File: src/rtl/spi_reg_pkg.sv
// Shared types and defaults for the SPI-to-register-bus arbiter.
package spi_reg_pkg;

   localparam int SPI_ADRSIZE     = 8;
   localparam int SPI_DATASIZE    = 32;
   localparam int SPI_WR_FLAG_POS = SPI_ADRSIZE - 1;
   localparam logic [31:0] SPI_ERR_WORD = 32'hDEAD_BEEF;

   typedef enum logic [2:0] {
      ST_IDLE   = 3'd0,
      ST_SPI_RD = 3'd1,
      ST_SPI_WR = 3'd2,
      ST_LOC    = 3'd3,
      ST_DONE   = 3'd4
   } arb_state_e;

endpackage

File: src/rtl/spi_reg_arbiter_edge_sync.sv
// 3-flop synchroniser for an sclk-domain level, with a rising-edge pulse in the clock domain.
module edge_sync (
   input  logic clock,
   input  logic reset_n,
   input  logic level,
   output logic rise
);

   logic [2:0] sync_r;
   logic [1:0] prime_r;

   // Shift the level through the chain; prime_r masks the edge seen while the chain refills after reset.
   always_ff @(posedge clock) begin
      if (!reset_n) begin
         sync_r  <= 3'b000;
         prime_r <= 2'd0;
      end else begin
         sync_r <= {sync_r[1:0], level};
         if (prime_r != 2'd3) begin
            prime_r <= prime_r + 2'd1;
         end
      end
   end

   assign rise = sync_r[1] & ~sync_r[2] & (prime_r == 2'd3);

endmodule

File: src/rtl/spi_reg_arbiter.sv
// Bridges SPI slave address/data events onto the register bus, sharing it with one local requester.
// Optional bus timeout: define SPI_REG_TIMEOUT_EN.
module spi_reg_arbiter
   import spi_reg_pkg::*;
#(
   parameter int                  ADRSIZE  = SPI_ADRSIZE,
   parameter int                  DATASIZE = SPI_DATASIZE,
   parameter int                  TIMEOUT  = 64,
   parameter logic [DATASIZE-1:0] ERR_WORD = DATASIZE'(SPI_ERR_WORD)
) (
   input  logic                clock,
   input  logic                reset_n,
   input  logic                spi_adr_latched,
   input  logic                spi_data_latched,
   input  logic [ADRSIZE-1:0]  spi_adr,
   input  logic [DATASIZE-1:0] spi_wdata,
   output logic [DATASIZE-1:0] spi_rdata,
   input  logic                loc_req,
   input  logic                loc_wr,
   input  logic [ADRSIZE-2:0]  loc_adr,
   input  logic [DATASIZE-1:0] loc_wdata,
   output logic [DATASIZE-1:0] loc_rdata,
   output logic                loc_ack,
   output logic [ADRSIZE-2:0]  reg_adr,
   output logic                reg_wr,
   output logic                reg_rd,
   output logic [DATASIZE-1:0] reg_wdata,
   input  logic [DATASIZE-1:0] reg_rdata,
   input  logic                reg_ack,
   output logic                busy,
   output logic                err
);

   localparam int RIDX   = ADRSIZE - 1;
   localparam int WR_BIT = (ADRSIZE == SPI_ADRSIZE) ? SPI_WR_FLAG_POS : ADRSIZE - 1;

   logic adr_rise_s;
   logic data_rise_s;

   edge_sync u_adr_sync (
      .clock   (clock),
      .reset_n (reset_n),
      .level   (spi_adr_latched),
      .rise    (adr_rise_s)
   );

   edge_sync u_data_sync (
      .clock   (clock),
      .reset_n (reset_n),
      .level   (spi_data_latched),
      .rise    (data_rise_s)
   );

   arb_state_e          state_r;
   logic                pend_rd_r;
   logic                pend_wr_r;
   logic [RIDX-1:0]     rd_adr_r;
   logic [RIDX-1:0]     wr_adr_r;
   logic [DATASIZE-1:0] wr_data_r;
   logic                loc_wr_r;
   logic                set_rd_s;
   logic                set_wr_s;
   logic                take_rd_s;
   logic                take_wr_s;
   logic                take_loc_s;

`ifdef SPI_REG_TIMEOUT_EN
   localparam int TW = (TIMEOUT > 2) ? $clog2(TIMEOUT) : 1;
   localparam logic [TW-1:0] TMAX = TW'(TIMEOUT - 1);
   logic [TW-1:0] timer_r;
   logic          err_r;
   assign err = err_r;
`else
   logic unused_cfg_s;
   assign unused_cfg_s = ^{ERR_WORD, 32'(TIMEOUT)};
   assign err = 1'b0;
`endif

   // Qualify synchronised edges by the write flag and pick the next access in IDLE.
   always_comb begin
      set_rd_s   = adr_rise_s & ~spi_adr[WR_BIT];
      set_wr_s   = data_rise_s & spi_adr[WR_BIT];
      take_rd_s  = 1'b0;
      take_wr_s  = 1'b0;
      take_loc_s = 1'b0;
      if (state_r == ST_IDLE) begin
         take_rd_s  = pend_rd_r;
         take_wr_s  = ~pend_rd_r & pend_wr_r;
         take_loc_s = ~pend_rd_r & ~pend_wr_r & loc_req;
      end else begin
         take_rd_s  = 1'b0;
         take_wr_s  = 1'b0;
         take_loc_s = 1'b0;
      end
   end

   // Pending flags and sampled SPI address/data; a new event outranks the clear so the last frame wins.
   always_ff @(posedge clock) begin
      if (!reset_n) begin
         pend_rd_r <= 1'b0;
         pend_wr_r <= 1'b0;
         rd_adr_r  <= {RIDX{1'b0}};
         wr_adr_r  <= {RIDX{1'b0}};
         wr_data_r <= {DATASIZE{1'b0}};
      end else begin
         if (set_rd_s) begin
            pend_rd_r <= 1'b1;
            rd_adr_r  <= spi_adr[RIDX-1:0];
         end else if (take_rd_s) begin
            pend_rd_r <= 1'b0;
         end
         if (set_wr_s) begin
            pend_wr_r <= 1'b1;
            wr_adr_r  <= spi_adr[RIDX-1:0];
            wr_data_r <= spi_wdata;
         end else if (take_wr_s) begin
            pend_wr_r <= 1'b0;
         end
      end
   end

   // Access FSM with registered bus strobes and completion outputs.
   always_ff @(posedge clock) begin
      if (!reset_n) begin
         state_r   <= ST_IDLE;
         reg_adr   <= {RIDX{1'b0}};
         reg_wdata <= {DATASIZE{1'b0}};
         reg_rd    <= 1'b0;
         reg_wr    <= 1'b0;
         spi_rdata <= {DATASIZE{1'b0}};
         loc_rdata <= {DATASIZE{1'b0}};
         loc_ack   <= 1'b0;
         loc_wr_r  <= 1'b0;
         busy      <= 1'b0;
`ifdef SPI_REG_TIMEOUT_EN
         timer_r   <= {TW{1'b0}};
         err_r     <= 1'b0;
`endif
      end else begin
         loc_ack <= 1'b0;
         case (state_r)
            ST_IDLE: begin
`ifdef SPI_REG_TIMEOUT_EN
               timer_r <= {TW{1'b0}};
`endif
               if (take_rd_s) begin
                  state_r <= ST_SPI_RD;
                  reg_adr <= rd_adr_r;
                  reg_rd  <= 1'b1;
                  busy    <= 1'b1;
               end else if (take_wr_s) begin
                  state_r   <= ST_SPI_WR;
                  reg_adr   <= wr_adr_r;
                  reg_wdata <= wr_data_r;
                  reg_wr    <= 1'b1;
                  busy      <= 1'b1;
               end else if (take_loc_s) begin
                  state_r   <= ST_LOC;
                  reg_adr   <= loc_adr;
                  reg_wdata <= loc_wdata;
                  reg_rd    <= ~loc_wr;
                  reg_wr    <= loc_wr;
                  loc_wr_r  <= loc_wr;
                  busy      <= 1'b1;
               end
            end
            ST_SPI_RD, ST_SPI_WR, ST_LOC: begin
               if (reg_ack) begin
                  reg_rd  <= 1'b0;
                  reg_wr  <= 1'b0;
                  state_r <= ST_DONE;
                  if (state_r == ST_SPI_RD) begin
                     spi_rdata <= reg_rdata;
                  end
                  if (state_r == ST_LOC) begin
                     loc_ack <= 1'b1;
                     if (!loc_wr_r) begin
                        loc_rdata <= reg_rdata;
                     end
                  end
`ifdef SPI_REG_TIMEOUT_EN
               end else if (timer_r == TMAX) begin
                  reg_rd  <= 1'b0;
                  reg_wr  <= 1'b0;
                  err_r   <= 1'b1;
                  state_r <= ST_DONE;
                  if (state_r == ST_SPI_RD) begin
                     spi_rdata <= ERR_WORD;
                  end
                  if (state_r == ST_LOC) begin
                     loc_ack   <= 1'b1;
                     loc_rdata <= ERR_WORD;
                  end
               end else begin
                  timer_r <= timer_r + TW'(1);
`endif
               end
            end
            ST_DONE: begin
               // One strobe-free bus cycle between consecutive accesses.
               state_r <= ST_IDLE;
               busy    <= 1'b0;
            end
            default: begin
               state_r <= ST_IDLE;
               reg_rd  <= 1'b0;
               reg_wr  <= 1'b0;
               busy    <= 1'b0;
            end
         endcase
      end
   end

endmodule

File: config.mk
export PLATFORM = asap7
export DESIGN_NAME = spi_reg_arbiter
export DESIGN_NICKNAME = d
export VERILOG_FILES = /design/src/rtl/spi_reg_pkg.sv /design/src/rtl/spi_reg_arbiter_edge_sync.sv /design/src/rtl/spi_reg_arbiter.sv
export SDC_FILE = /design/constraint.sdc
export NUM_CORES = 1
export LEC_CHECK = 0
export ABC_CLOCK_PERIOD_IN_PS = 280
export BUFFER_PORTS_ARGS = -buffer_cell BUFx2_ASAP7_75t_R
export CORE_MARGIN = 1
export CORE_UTILIZATION = 44
export CORNER = TC
export CTS_CLUSTER_DIAMETER = 20
export CTS_CLUSTER_SIZE = 28
export DETAILED_ROUTE_END_ITERATION = 7
export PLACE_DENSITY = 0.8
export SYNTH_ARGS = -nofsm -noshare
export SYNTH_HDL_FRONTEND = slang
export SYNTH_SLANG_ARGS = --single-unit
File: constraint.sdc
# times in ps, capacitances in fF
create_clock -name clock -period 280 [get_ports clock]
set_input_delay 28 -clock clock [delete_from_list [all_inputs] [get_ports clock]]
set_output_delay 28 -clock clock [all_outputs]
set_load 2 [all_outputs]
==> results of run 1 <==
-- layout make-up --
type	count	area, um2
repair buffers	465	34.7
clock inverters	11	2.64
tie cells	1	0.0437
clock buffers	21	4.88
fillers	1009	88.1
flip-flops and latches	169	49.3
inverters	166	7.26
well taps	112	3.27
multi-input cells	385	40.0
-- registers in the layout, summed over array words and instances (netlist names), 7 cells and up --
register and flops:
rd_adr_r 7, wr_adr_r 7, wr_data_r 32, spi_rdata 32, reg_adr 7, reg_wdata 32, loc_rdata 32
-- synthesized netlist by cell type, drive strengths merged (4+ instances only) --
cell    count  area (um2)
OA211     113        13.2
BUF        62        6.39
NAND2     115        10.1
DFFHQN    169        49.3
AND3        6       0.525
INV       166        7.26
AO32       37        4.32
OA21       42        4.29
AND2        5       0.496
AO222       7        1.22
AOI21       4       0.467
NOR2       38        3.32
-- power by group --
| part | leakage [nW] | switching, mW | internal [mW] |
|---|---|---|---|
| clock | 9.58 | 0.328 | 0.407 |
| sequential | 37.4 | 0.0326 | 0.791 |
| combinational | 89.8 | 0.192 | 0.196 |
-- worst max-delay path, cell delays in order, from the launching register on --
cell      delay, ps
DFFHQNx1         65
BUFx3            31
OR4x1            44
BUFx6f           31
NAND2x1          25
OA211x2          30
-- cell families (layout without fill, tap and decap cells) --
group / Yosys count / after routing / share of synthesized area (%)
AOI/OAI and AO/OA: 212 / 212 / 23.9
DFF: 169 / 169 / 47.8
and+or+nand+nor: 173 / 173 / 15.0
other: 1 / 1 / 0.0425
buffers and inverters: 228 / 663 / 13.3
-- through the flow --
step / power, mW / worst slack [ps]
finish: 1.95 / 15.9
global route: 1.99 / 10.2
CTS: 1.95 / 26.7
detailed placement: 1.18 / 27.0
global placement: 1.18 / 27.4
floorplan: 1.11 / 43.8
-- path summary, 6_finish.rpt --
check                                         from                               end  slack [ps]  cells after the start
setup / recovery           state_r[0]$_SDFFE_PN0P_        loc_rdata[26]$_SDFFE_PN0P_          16                      5
hold / removal                              loc_wr               reg_rd$_SDFFE_PN0P_           3                      4
setup reg to reg           state_r[0]$_SDFFE_PN0P_        loc_rdata[26]$_SDFFE_PN0P_          16                      5
hold reg to reg   u_data_sync.sync_r[0]$_SDFF_PN0_  u_data_sync.sync_r[1]$_SDFF_PN0_          45                      1
-- metal layers --
metal | vias up | routed length, um | global-route usage [%]
M1 | 3423 | - | -
M2 | 4474 | 882 | 21.7
M3 | 590 | 1230 | 20.3
M4 | 138 | 277 | 2.96
M5 | 0 | 117 | 3.29
M6 | 0 | 0 | 0
M7 | - | 0 | 0
-- repair_timing --
item | in CTS | in global routing
hold buffers | 209 | 9
setup buffers | 0 | 0
resized for setup | 0 | 0
hold endpoints to repair | 157 | 9
==> impl_metrics.csv, run 1 <==
group,metric,value,unit
worst_setup_path,arrival,335,ps
routing,vias_per_cell,6.48,
synth,synthArstFlopShare,0,%
synth,synth_fp_nets,901,
global_route,grtUsageTotal,9.90,%
synth,yosys_warnings,1,
floorplan,core_area,230,um2
routing,drt-initial-drc-count,275,
clock_network,numCtsBuffers,17,
synth,yosysSeqAreaShare,47.8,%
floorplan,ios,226,
synth,synth.avg_cell_area,0.132,um2
worst_setup_path,cp_max_fo,40,
clock_network,clock-sinks,169,
sta,whs,3.50,ps
final_layout,mostFrequentLayoutCell,"BUFx2",
min_path,hold_path_class,"in -> reg",
final_layout,fin_util,61.7,%
routing,firstDrtPassIters,4,
sta,fmax,3790,MHz
pwr,leakagePower,137,nW
final_layout,finish.instance_area,142,um2
clock_network,cts_max_path_buffers,2,
clock_network,clk_pin_slew,18,ps
sta,maxSlewViolCount,0,
final_layout,mostFrequentLayoutCells,"BUFx2 (441), DFFHQNx1 (169), INVx1 (166)",
run_status,status,"complete, no violations",
synth,synthCells,783,
final_layout,area_delta_synth_final,38.0,%
final_layout,drive_gt1_share,54.7,%
sta,fin_tns_setup,0,ps
placement,gp_congestion,0.552,
job,maxCapViolCount,0,
floorplan,die_h,17.3,um
sta,tightest_slew,102,ps
worst_setup_path,crit_type,"reg -> reg",
synth,syn-cell-area,103,um2
floorplan,dieArea,299,um2
final_layout,diodes,0,
clock_network,cts_root_buf,"BUFx4",
worst_setup_path,start_kind,"flop",
final_layout,final-instance-count-excl-fill,1330,
clock_network,htreeDepth,4,
sta,clock_skew,5.94,ps
sta,min_period,264,ps
clock_network,cts_tree,"built",
routing,routed_wl,2510,um
sta,rsz0062_at_grt,"no",
pwr,pwr_density_cell,13700,mW/mm2
placement,post_dp_cell_area,119,um2
routing,wire_per_inst,1.89,um
routing,via_count,8625,
sta,final-hold-violation-count,0,
placement,hpwl,1580,um
placement,port_buffers,224,
placement,place_inst,1080,
routing,drc,0,
synth,yosysUniqueCellTypes,31,
floorplan,initial_core_util,44.7,%
global_route,grt_max_degree,71,
worst_setup_path,cp-end-kind,"flop",
floorplan,die_x,17.3,um
routing,ant_nets,0,
pwr,vdd_ir_drop_max,5390,uV
clock_network,clock_latency,85,ps
sta,period_share,94.3,%
final_layout,nNetsFinal,1323,
global_route,grt_pass1_vias,8284,
sta,setup_viol,0,
global_route,overflow,0,
worst_setup_path,crit_required,351,ps
synth,yosys_most_used_dff,"DFFHQNx1",
global_route,grt_pass1_wl,3910,um
floorplan,rows,56,
sta,relSlewSlack,68.1,%
synth,synth-seq-cells,169,
No activity file was read; power rests on OpenSTA's default activity.
==> run 2, diff against run 1 <==
--- a/config.mk
+++ b/config.mk
@@ -7,11 +7,10 @@
 export LEC_CHECK = 0
 export ABC_CLOCK_PERIOD_IN_PS = 280
 export BUFFER_PORTS_ARGS = -buffer_cell BUFx2_ASAP7_75t_R
-export CORE_MARGIN = 1
+export CORE_MARGIN = 3
 export CORE_UTILIZATION = 44
 export CORNER = TC
 export CTS_CLUSTER_DIAMETER = 20
-export CTS_CLUSTER_SIZE = 28
 export DETAILED_ROUTE_END_ITERATION = 7
 export PLACE_DENSITY = 0.8
 export SYNTH_ARGS = -nofsm -noshare
==> run 2 against run 1 <==
  * Clock power up 0.7%
  * Sequential cell count did not move
  * Critical path depth is the same
  * Critical endpoint is now loc_rdata[30]$_SDFFE_PN0P_
  * Utilization increased by 1.2 points
  * Global-route usage shrank 2.1 points
  * Sequential power about the same
  * Largest power group unchanged
==> impl_metrics.csv, run 2 (synthesis results as in run 1) <==
group,metric,value,unit
run_status,status,"complete, no violations",
sta,fin_tns_setup,0,ps
global_route,grt_max_degree,67,
sta,rsz0062_at_grt,"no",
worst_setup_path,r2r_end,"loc_rdata[30]$_SDFFE_PN0P_",
global_route,grt_pass1_vias,8229,
final_layout,seq_area,49.3,um2
clock_network,clock_latency,86,ps
final_layout,area_delta_synth_final,38.1,%
floorplan,rows,55,
final_layout,mostFrequentLayoutCells,"BUFx2 (445), DFFHQNx1 (168), INVx1 (166)",
sta,whs,4.19,ps
worst_setup_path,path_cells,"BUFx3 -> OR4x1 -> BUFx6f -> NAND2x1 -> OA211x2",
sta,fmax,3630,MHz
worst_setup_path,slowest_stage,"DFFHQNx1",
worst_setup_path,cp_num_buf_inv,2,
placement,port_buffers,224,
global_route,grt_pass1_wl,4520,um
routing,drt-initial-drc-count,212,
routing,vias_per_cell,6.49,
sta,setup_viol,0,
final_layout,nFillCells,1007,
worst_setup_path,cp_max_fo,64,
clock_network,cts_root_buf,"BUFx4",
global_route,overflow,0,
clock_network,cts_tree,"built",
pwr,pwr_density_cell,13700,mW/mm2
final_layout,nNetsFinal,1324,
sta,final-hold-violation-count,0,
pwr,vdd_ir_drop_max,5150,uV
clock_network,clk_pin_slew,17,ps
min_path,hp-start,"loc_wdata[4]",
worst_setup_path,crit_family,"buffers and inverters",
final_layout,drive_gt1_share,54.8,%
final_layout,final-instance-count-excl-fill,1329,
final_layout,diodes,0,
routing,wire_per_inst,2.28,um
routing,ant_nets,0,
routing,drc,0,
sta,maxSlewViolCount,0,
clock_network,htreeDepth,4,
global_route,grtUsageTotal,7.79,%
worst_setup_path,rrSetupSlack,4,ps
pwr,leakagePower,138,nW
floorplan,ios,226,
routing,firstDrtPassIters,4,
worst_setup_path,cp-end-kind,"flop",
final_layout,mostFrequentLayoutCell,"BUFx2",
worst_setup_path,crit_required,349,ps
floorplan,initial_core_util,45.5,%
placement,place_inst,1076,
worst_setup_path,arrival,345,ps
job,maxCapViolCount,0,
floorplan,dieArea,454,um2
placement,gp_congestion,0.536,
min_path,hold_depth,4,
sta,clock_skew,7.43,ps
worst_setup_path,crit_type,"reg -> reg",
min_path,worstHoldEndpoint,"reg_wdata[4]$_SDFFE_PN0P_",
worst_setup_path,cp_slowest_stage_delay,65,ps
sta,relSlewSlack,59.1,%
worst_setup_path,r2r-start,"state_r[0]$_SDFFE_PN0P_",
sta,period_share,98.5,%
clock_network,numCtsBuffers,17,
clock_network,clock-sinks,169,
worst_setup_path,worstRegToRegCells,5,
floorplan,die_x,21.3,um
sta,min_period,276,ps
routing,routed_wl,3030,um
floorplan,core_area,226,um2
clock_network,cts_max_path_buffers,2,
placement,hpwl,2040,um
final_layout,multiInputGateArea,40.0,um2
sta,tightest_slew,131,ps
routing,via_count,8628,
worst_setup_path,start_kind,"flop",
min_path,hold_path_class,"in -> reg",
floorplan,die_h,21.3,um
[run 2: cell types whose count changed in the layout (fill, tap and decap cells not counted), sizes merged]
| cell | delta |
|---|---|
| BUF | +2 |
| CKINVDC | -1 |
[run 2: how the worst max path moves through the flow]
stage | start | to | depth (start not counted)
2_1_floorplan | state_r[2]$_SDFFE_PN0P_ | spi_rdata[23]$_SDFFE_PN0P_ | 7
3_3_place_gp | state_r[2]$_SDFFE_PN0P_ | reg_adr[5]$_SDFFE_PN0P_ | 4
3_5_place_dp | state_r[2]$_SDFFE_PN0P_ | loc_rdata[29]$_SDFFE_PN0P_ | 5
5_1_grt | state_r[0]$_SDFFE_PN0P_ | loc_rdata[30]$_SDFFE_PN0P_ | 5
4_1_cts | state_r[2]$_SDFFE_PN0P_ | loc_rdata[30]$_SDFFE_PN0P_ | 5
6_report | state_r[0]$_SDFFE_PN0P_ | loc_rdata[30]$_SDFFE_PN0P_ | 5
[run 2: where the power goes]
| group | total [mW] | switching [mW] | internal, mW | leakage, nW |
|---|---|---|---|---|
| clock network | 0.740 | 0.317 | 0.423 | 9.58 |
| registers | 0.825 | 0.0337 | 0.792 | 37.4 |
| logic | 0.388 | 0.194 | 0.195 | 90.6 |
| total | 1.95 | 0.544 | 1.41 | 138 |
[run 2: metrics by stage]
stage | utilization (%) | setup WS, ps | power, mW | cell area (um2)
CTS | 62.8 | 12.3 | 1.96 | 142
global placement | 52.5 | 18.6 | 1.18 | 119
detailed placement | 52.5 | 14.6 | 1.18 | 119
global route | 62.9 | 2.21 | 2.00 | 142
floorplan | - | 43.8 | 1.11 | 103
finish | 62.9 | 4.29 | 1.95 | 142
[run 2: layer usage]
| layer | vias up | wire [um] | track usage (%) | share of wire [%] |
|---|---|---|---|---|
| M1 | 3425 | - | - | - |
| M2 | 4413 | 971 | 15.4 | 32 |
| M3 | 628 | 1380 | 15.1 | 46 |
| M4 | 160 | 448 | 4.19 | 15 |
| M5 | 2 | 225 | 3.61 | 7.4 |
| M6 | 0 | 0 | 0 | 0 |
| M7 | - | 0 | 0 | 0 |
[run 2: worst register-to-register path, stage delays in order (launching register included)]
cell and delay, ps:
DFFHQNx1 65, BUFx3 31, OR4x1 40, BUFx6f 41, NAND2x1 53, OA211x2 30
[run 2: timing repair]
item,in CTS,in global routing
endpoints found under the setup margin,0,21
endpoints found under the hold margin,159,4
hold buffers,217,4
setup buffers,0,0
resized for setup,0,1
[run 2: final cells by class]
type	instances	share of cell area, %
clock inverters	10	1.58
clock buffers	22	3.65
multi-input cells	385	28.1
tie cells	1	0.0307
repair buffers	466	24.6
flip-flops and latches	169	34.7
inverters	166	5.10
well taps	110	2.25
==> run 3, diff against run 2 <==
--- a/config.mk
+++ b/config.mk
@@ -7,9 +7,10 @@
 export LEC_CHECK = 0
 export ABC_CLOCK_PERIOD_IN_PS = 280
 export BUFFER_PORTS_ARGS = -buffer_cell BUFx2_ASAP7_75t_R
-export CORE_MARGIN = 3
+export CORE_MARGIN = 1
 export CORE_UTILIZATION = 44
 export CORNER = TC
+export CTS_BUF_LIST = BUFx8_ASAP7_75t_R
 export CTS_CLUSTER_DIAMETER = 20
 export DETAILED_ROUTE_END_ITERATION = 7
 export PLACE_DENSITY = 0.8
==> run 3 against run 2 <==
  * Final cell count decreased by 10%
  * Clock power decreased by 24%
  * Sequential power decreased by 0.5%
  * Combinational power decreased by 9.0%
  * Via count decreased by 8.6%
  * Critical path depth increased by 1
  * Sequential share of layout area increased by 3.1 points
  * Non-clock buffer count decreased by 139
  * Routed wire length decreased by 24%
==> impl_metrics.csv, run 3 (synthesis results as in run 1) <==
group,metric,value,unit
floorplan,core_area,230,um2
worst_setup_path,worstRegToRegCells,6,
worst_setup_path,slowest_stage,"DFFHQNx1",
global_route,overflow,0,
final_layout,mostFrequentLayoutCell,"BUFx2",
final_layout,mostFrequentLayoutCells,"BUFx2 (303), DFFHQNx1 (169), INVx1 (166)",
placement,gp_congestion,0.552,
sta,rsz0062_at_grt,"no",
pwr,pwr_density_cell,13300,mW/mm2
global_route,grtUsageTotal,9.06,%
floorplan,ios,226,
sta,tightest_slew,106,ps
clock_network,clock_latency,64,ps
global_route,grt.busiest_layer,"M2",
clock_network,cts_max_path_buffers,2,
sta,relSlewSlack,67.0,%
floorplan,rows,56,
job,maxCapViolCount,0,
final_layout,diodes,0,
sta,maxSlewViolCount,0,
floorplan,die_h,17.3,um
global_route,use_m4,3.31,%
clock_network,clock-sinks,169,
clock_network,cts_tree,"built",
floorplan,die_x,17.3,um
worst_setup_path,r2r_end,"spi_rdata[28]$_SDFFE_PN0P_",
sta,clock_skew,5.11,ps
routing,vias_per_cell,6.61,
worst_setup_path,r2r-start,"state_r[1]$_SDFFE_PN0P_",
final_layout,area_delta_synth_final,26.7,%
sta,final-hold-violation-count,0,
clock_network,clk_pin_slew,22,ps
routing,wire_per_inst,1.93,um
final_layout,nNetsFinal,1185,
global_route,grt.m2_usage,20.5,%
min_path,worstHoldEndpoint,"reg_wdata[20]$_SDFFE_PN0P_",
worst_setup_path,cp_slowest_stage_delay,67,ps
placement,hpwl,1580,um
routing,firstDrtPassIters,4,
floorplan,dieArea,299,um2
worst_setup_path,crit_start,"state_r[1]$_SDFFE_PN0P_",
routing,via_count,7885,
min_path,hold_path_class,"in -> reg",
pwr,leakagePower,124,nW
worst_setup_path,arrival,313,ps
global_route,grt_pass1_vias,7461,
floorplan,initial_core_util,44.7,%
global_route,grt_pass1_wl,3580,um
min_path,hold_depth,3,
global_route,grt_max_degree,71,
worst_setup_path,path_cells,"BUFx3 -> INVx1 -> OR3x1 -> BUFx6f -> NAND2x1 -> OA211x2",
routing,ant_nets,0,
worst_setup_path,cp_max_fo,40,
routing,routed_wl,2300,um
worst_setup_path,crit_required,332,ps
worst_setup_path,start_kind,"flop",
clock_network,cts-hold-fix-buffers,78,
sta,setup_viol,0,
routing,drt-initial-drc-count,265,
pwr,vdd_ir_drop_max,4960,uV
global_route,grtUsagem3,17.5,%
clock_network,cts_root_buf,"BUFx8",
clock_network,numCtsBuffers,17,
worst_setup_path,crit_type,"reg -> reg",
sta,period_share,93.3,%
worst_setup_path,rrSetupSlack,19,ps
clock_network,cts_resized,0,
sta,min_period,261,ps
min_path,hp-start,"loc_wdata[20]",
sta,fin_tns_setup,0,ps
clock_network,cts_setup_buffers,0,
routing,drc,0,
sta,fmax,3830,MHz
final_layout,drive_gt1_share,48.9,%
pwr,fin_total_pwr,1.74,mW
placement,port_buffers,224,
worst_setup_path,cp-end-kind,"flop",
clock_network,htreeDepth,4,
run_status,status,"complete, no violations",
## run 3: cell types whose count changed in the layout (fill, tap and decap cells not counted), sizes merged
cell / previous run / this run
BUF: 488 / 344
CKINVDC: 5 / 6
INV: 171 / 175
## run 3: layout make-up
class | instances | area, um2
Timing Repair Buffer | 327 | 24.7
Clock buffer | 17 | 2.97
Tie cell | 1 | 0.0437
Sequential cell | 169 | 49.3
Tap cell | 112 | 3.27
Inverter | 166 | 7.26
Multi-Input combinational cell | 385 | 40.0
Clock inverter | 15 | 2.96
Fill cell | 1111 | 99.8
## run 3: how the worst max path moves through the flow
stage	end	depth (start not counted)
6_report	spi_rdata[28]$_SDFFE_PN0P_	6
5_1_grt	spi_rdata[25]$_SDFFE_PN0P_	6
4_1_cts	spi_rdata[1]$_SDFFE_PN0P_	6
3_5_place_dp	spi_rdata[1]$_SDFFE_PN0P_	6
3_3_place_gp	spi_rdata[1]$_SDFFE_PN0P_	6
2_1_floorplan	spi_rdata[23]$_SDFFE_PN0P_	7
## run 3: where the power goes
| part | leakage (nW) | internal (mW) | switching, mW |
|---|---|---|---|
| clock network | 6.51 | 0.248 | 0.317 |
| registers | 37.4 | 0.789 | 0.0320 |
| logic | 80.3 | 0.171 | 0.181 |
| total | 124 | 1.21 | 0.531 |
## run 3: metrics by stage
step	instances	cell area [um2]	util (%)	hold WS (ps)	worst slack, ps
global placement	1080	119	51.6	49.1	27.4
finish	1192	130	56.7	2.79	18.6
CTS	1190	130	56.6	1.52	26.3
floorplan	783	103	-	30.8	43.8
global route	1192	130	56.7	0.0211	13.5
detailed placement	1080	119	51.6	49.1	27.0
## run 3: worst max-delay path, delay by kind of cell, from the launching register on
family,cells,cell delay [ps]
compound gates,1,30
flops,1,67
simple gates,2,61
buf+inv,3,73
## run 3: layer usage
layer | routed length (um) | vias up
M1 | - | 3147
M5 | 114 | 0
M3 | 1080 | 521
M2 | 861 | 4075
M7 | 0 | -
M4 | 244 | 142
M6 | 0 | 0
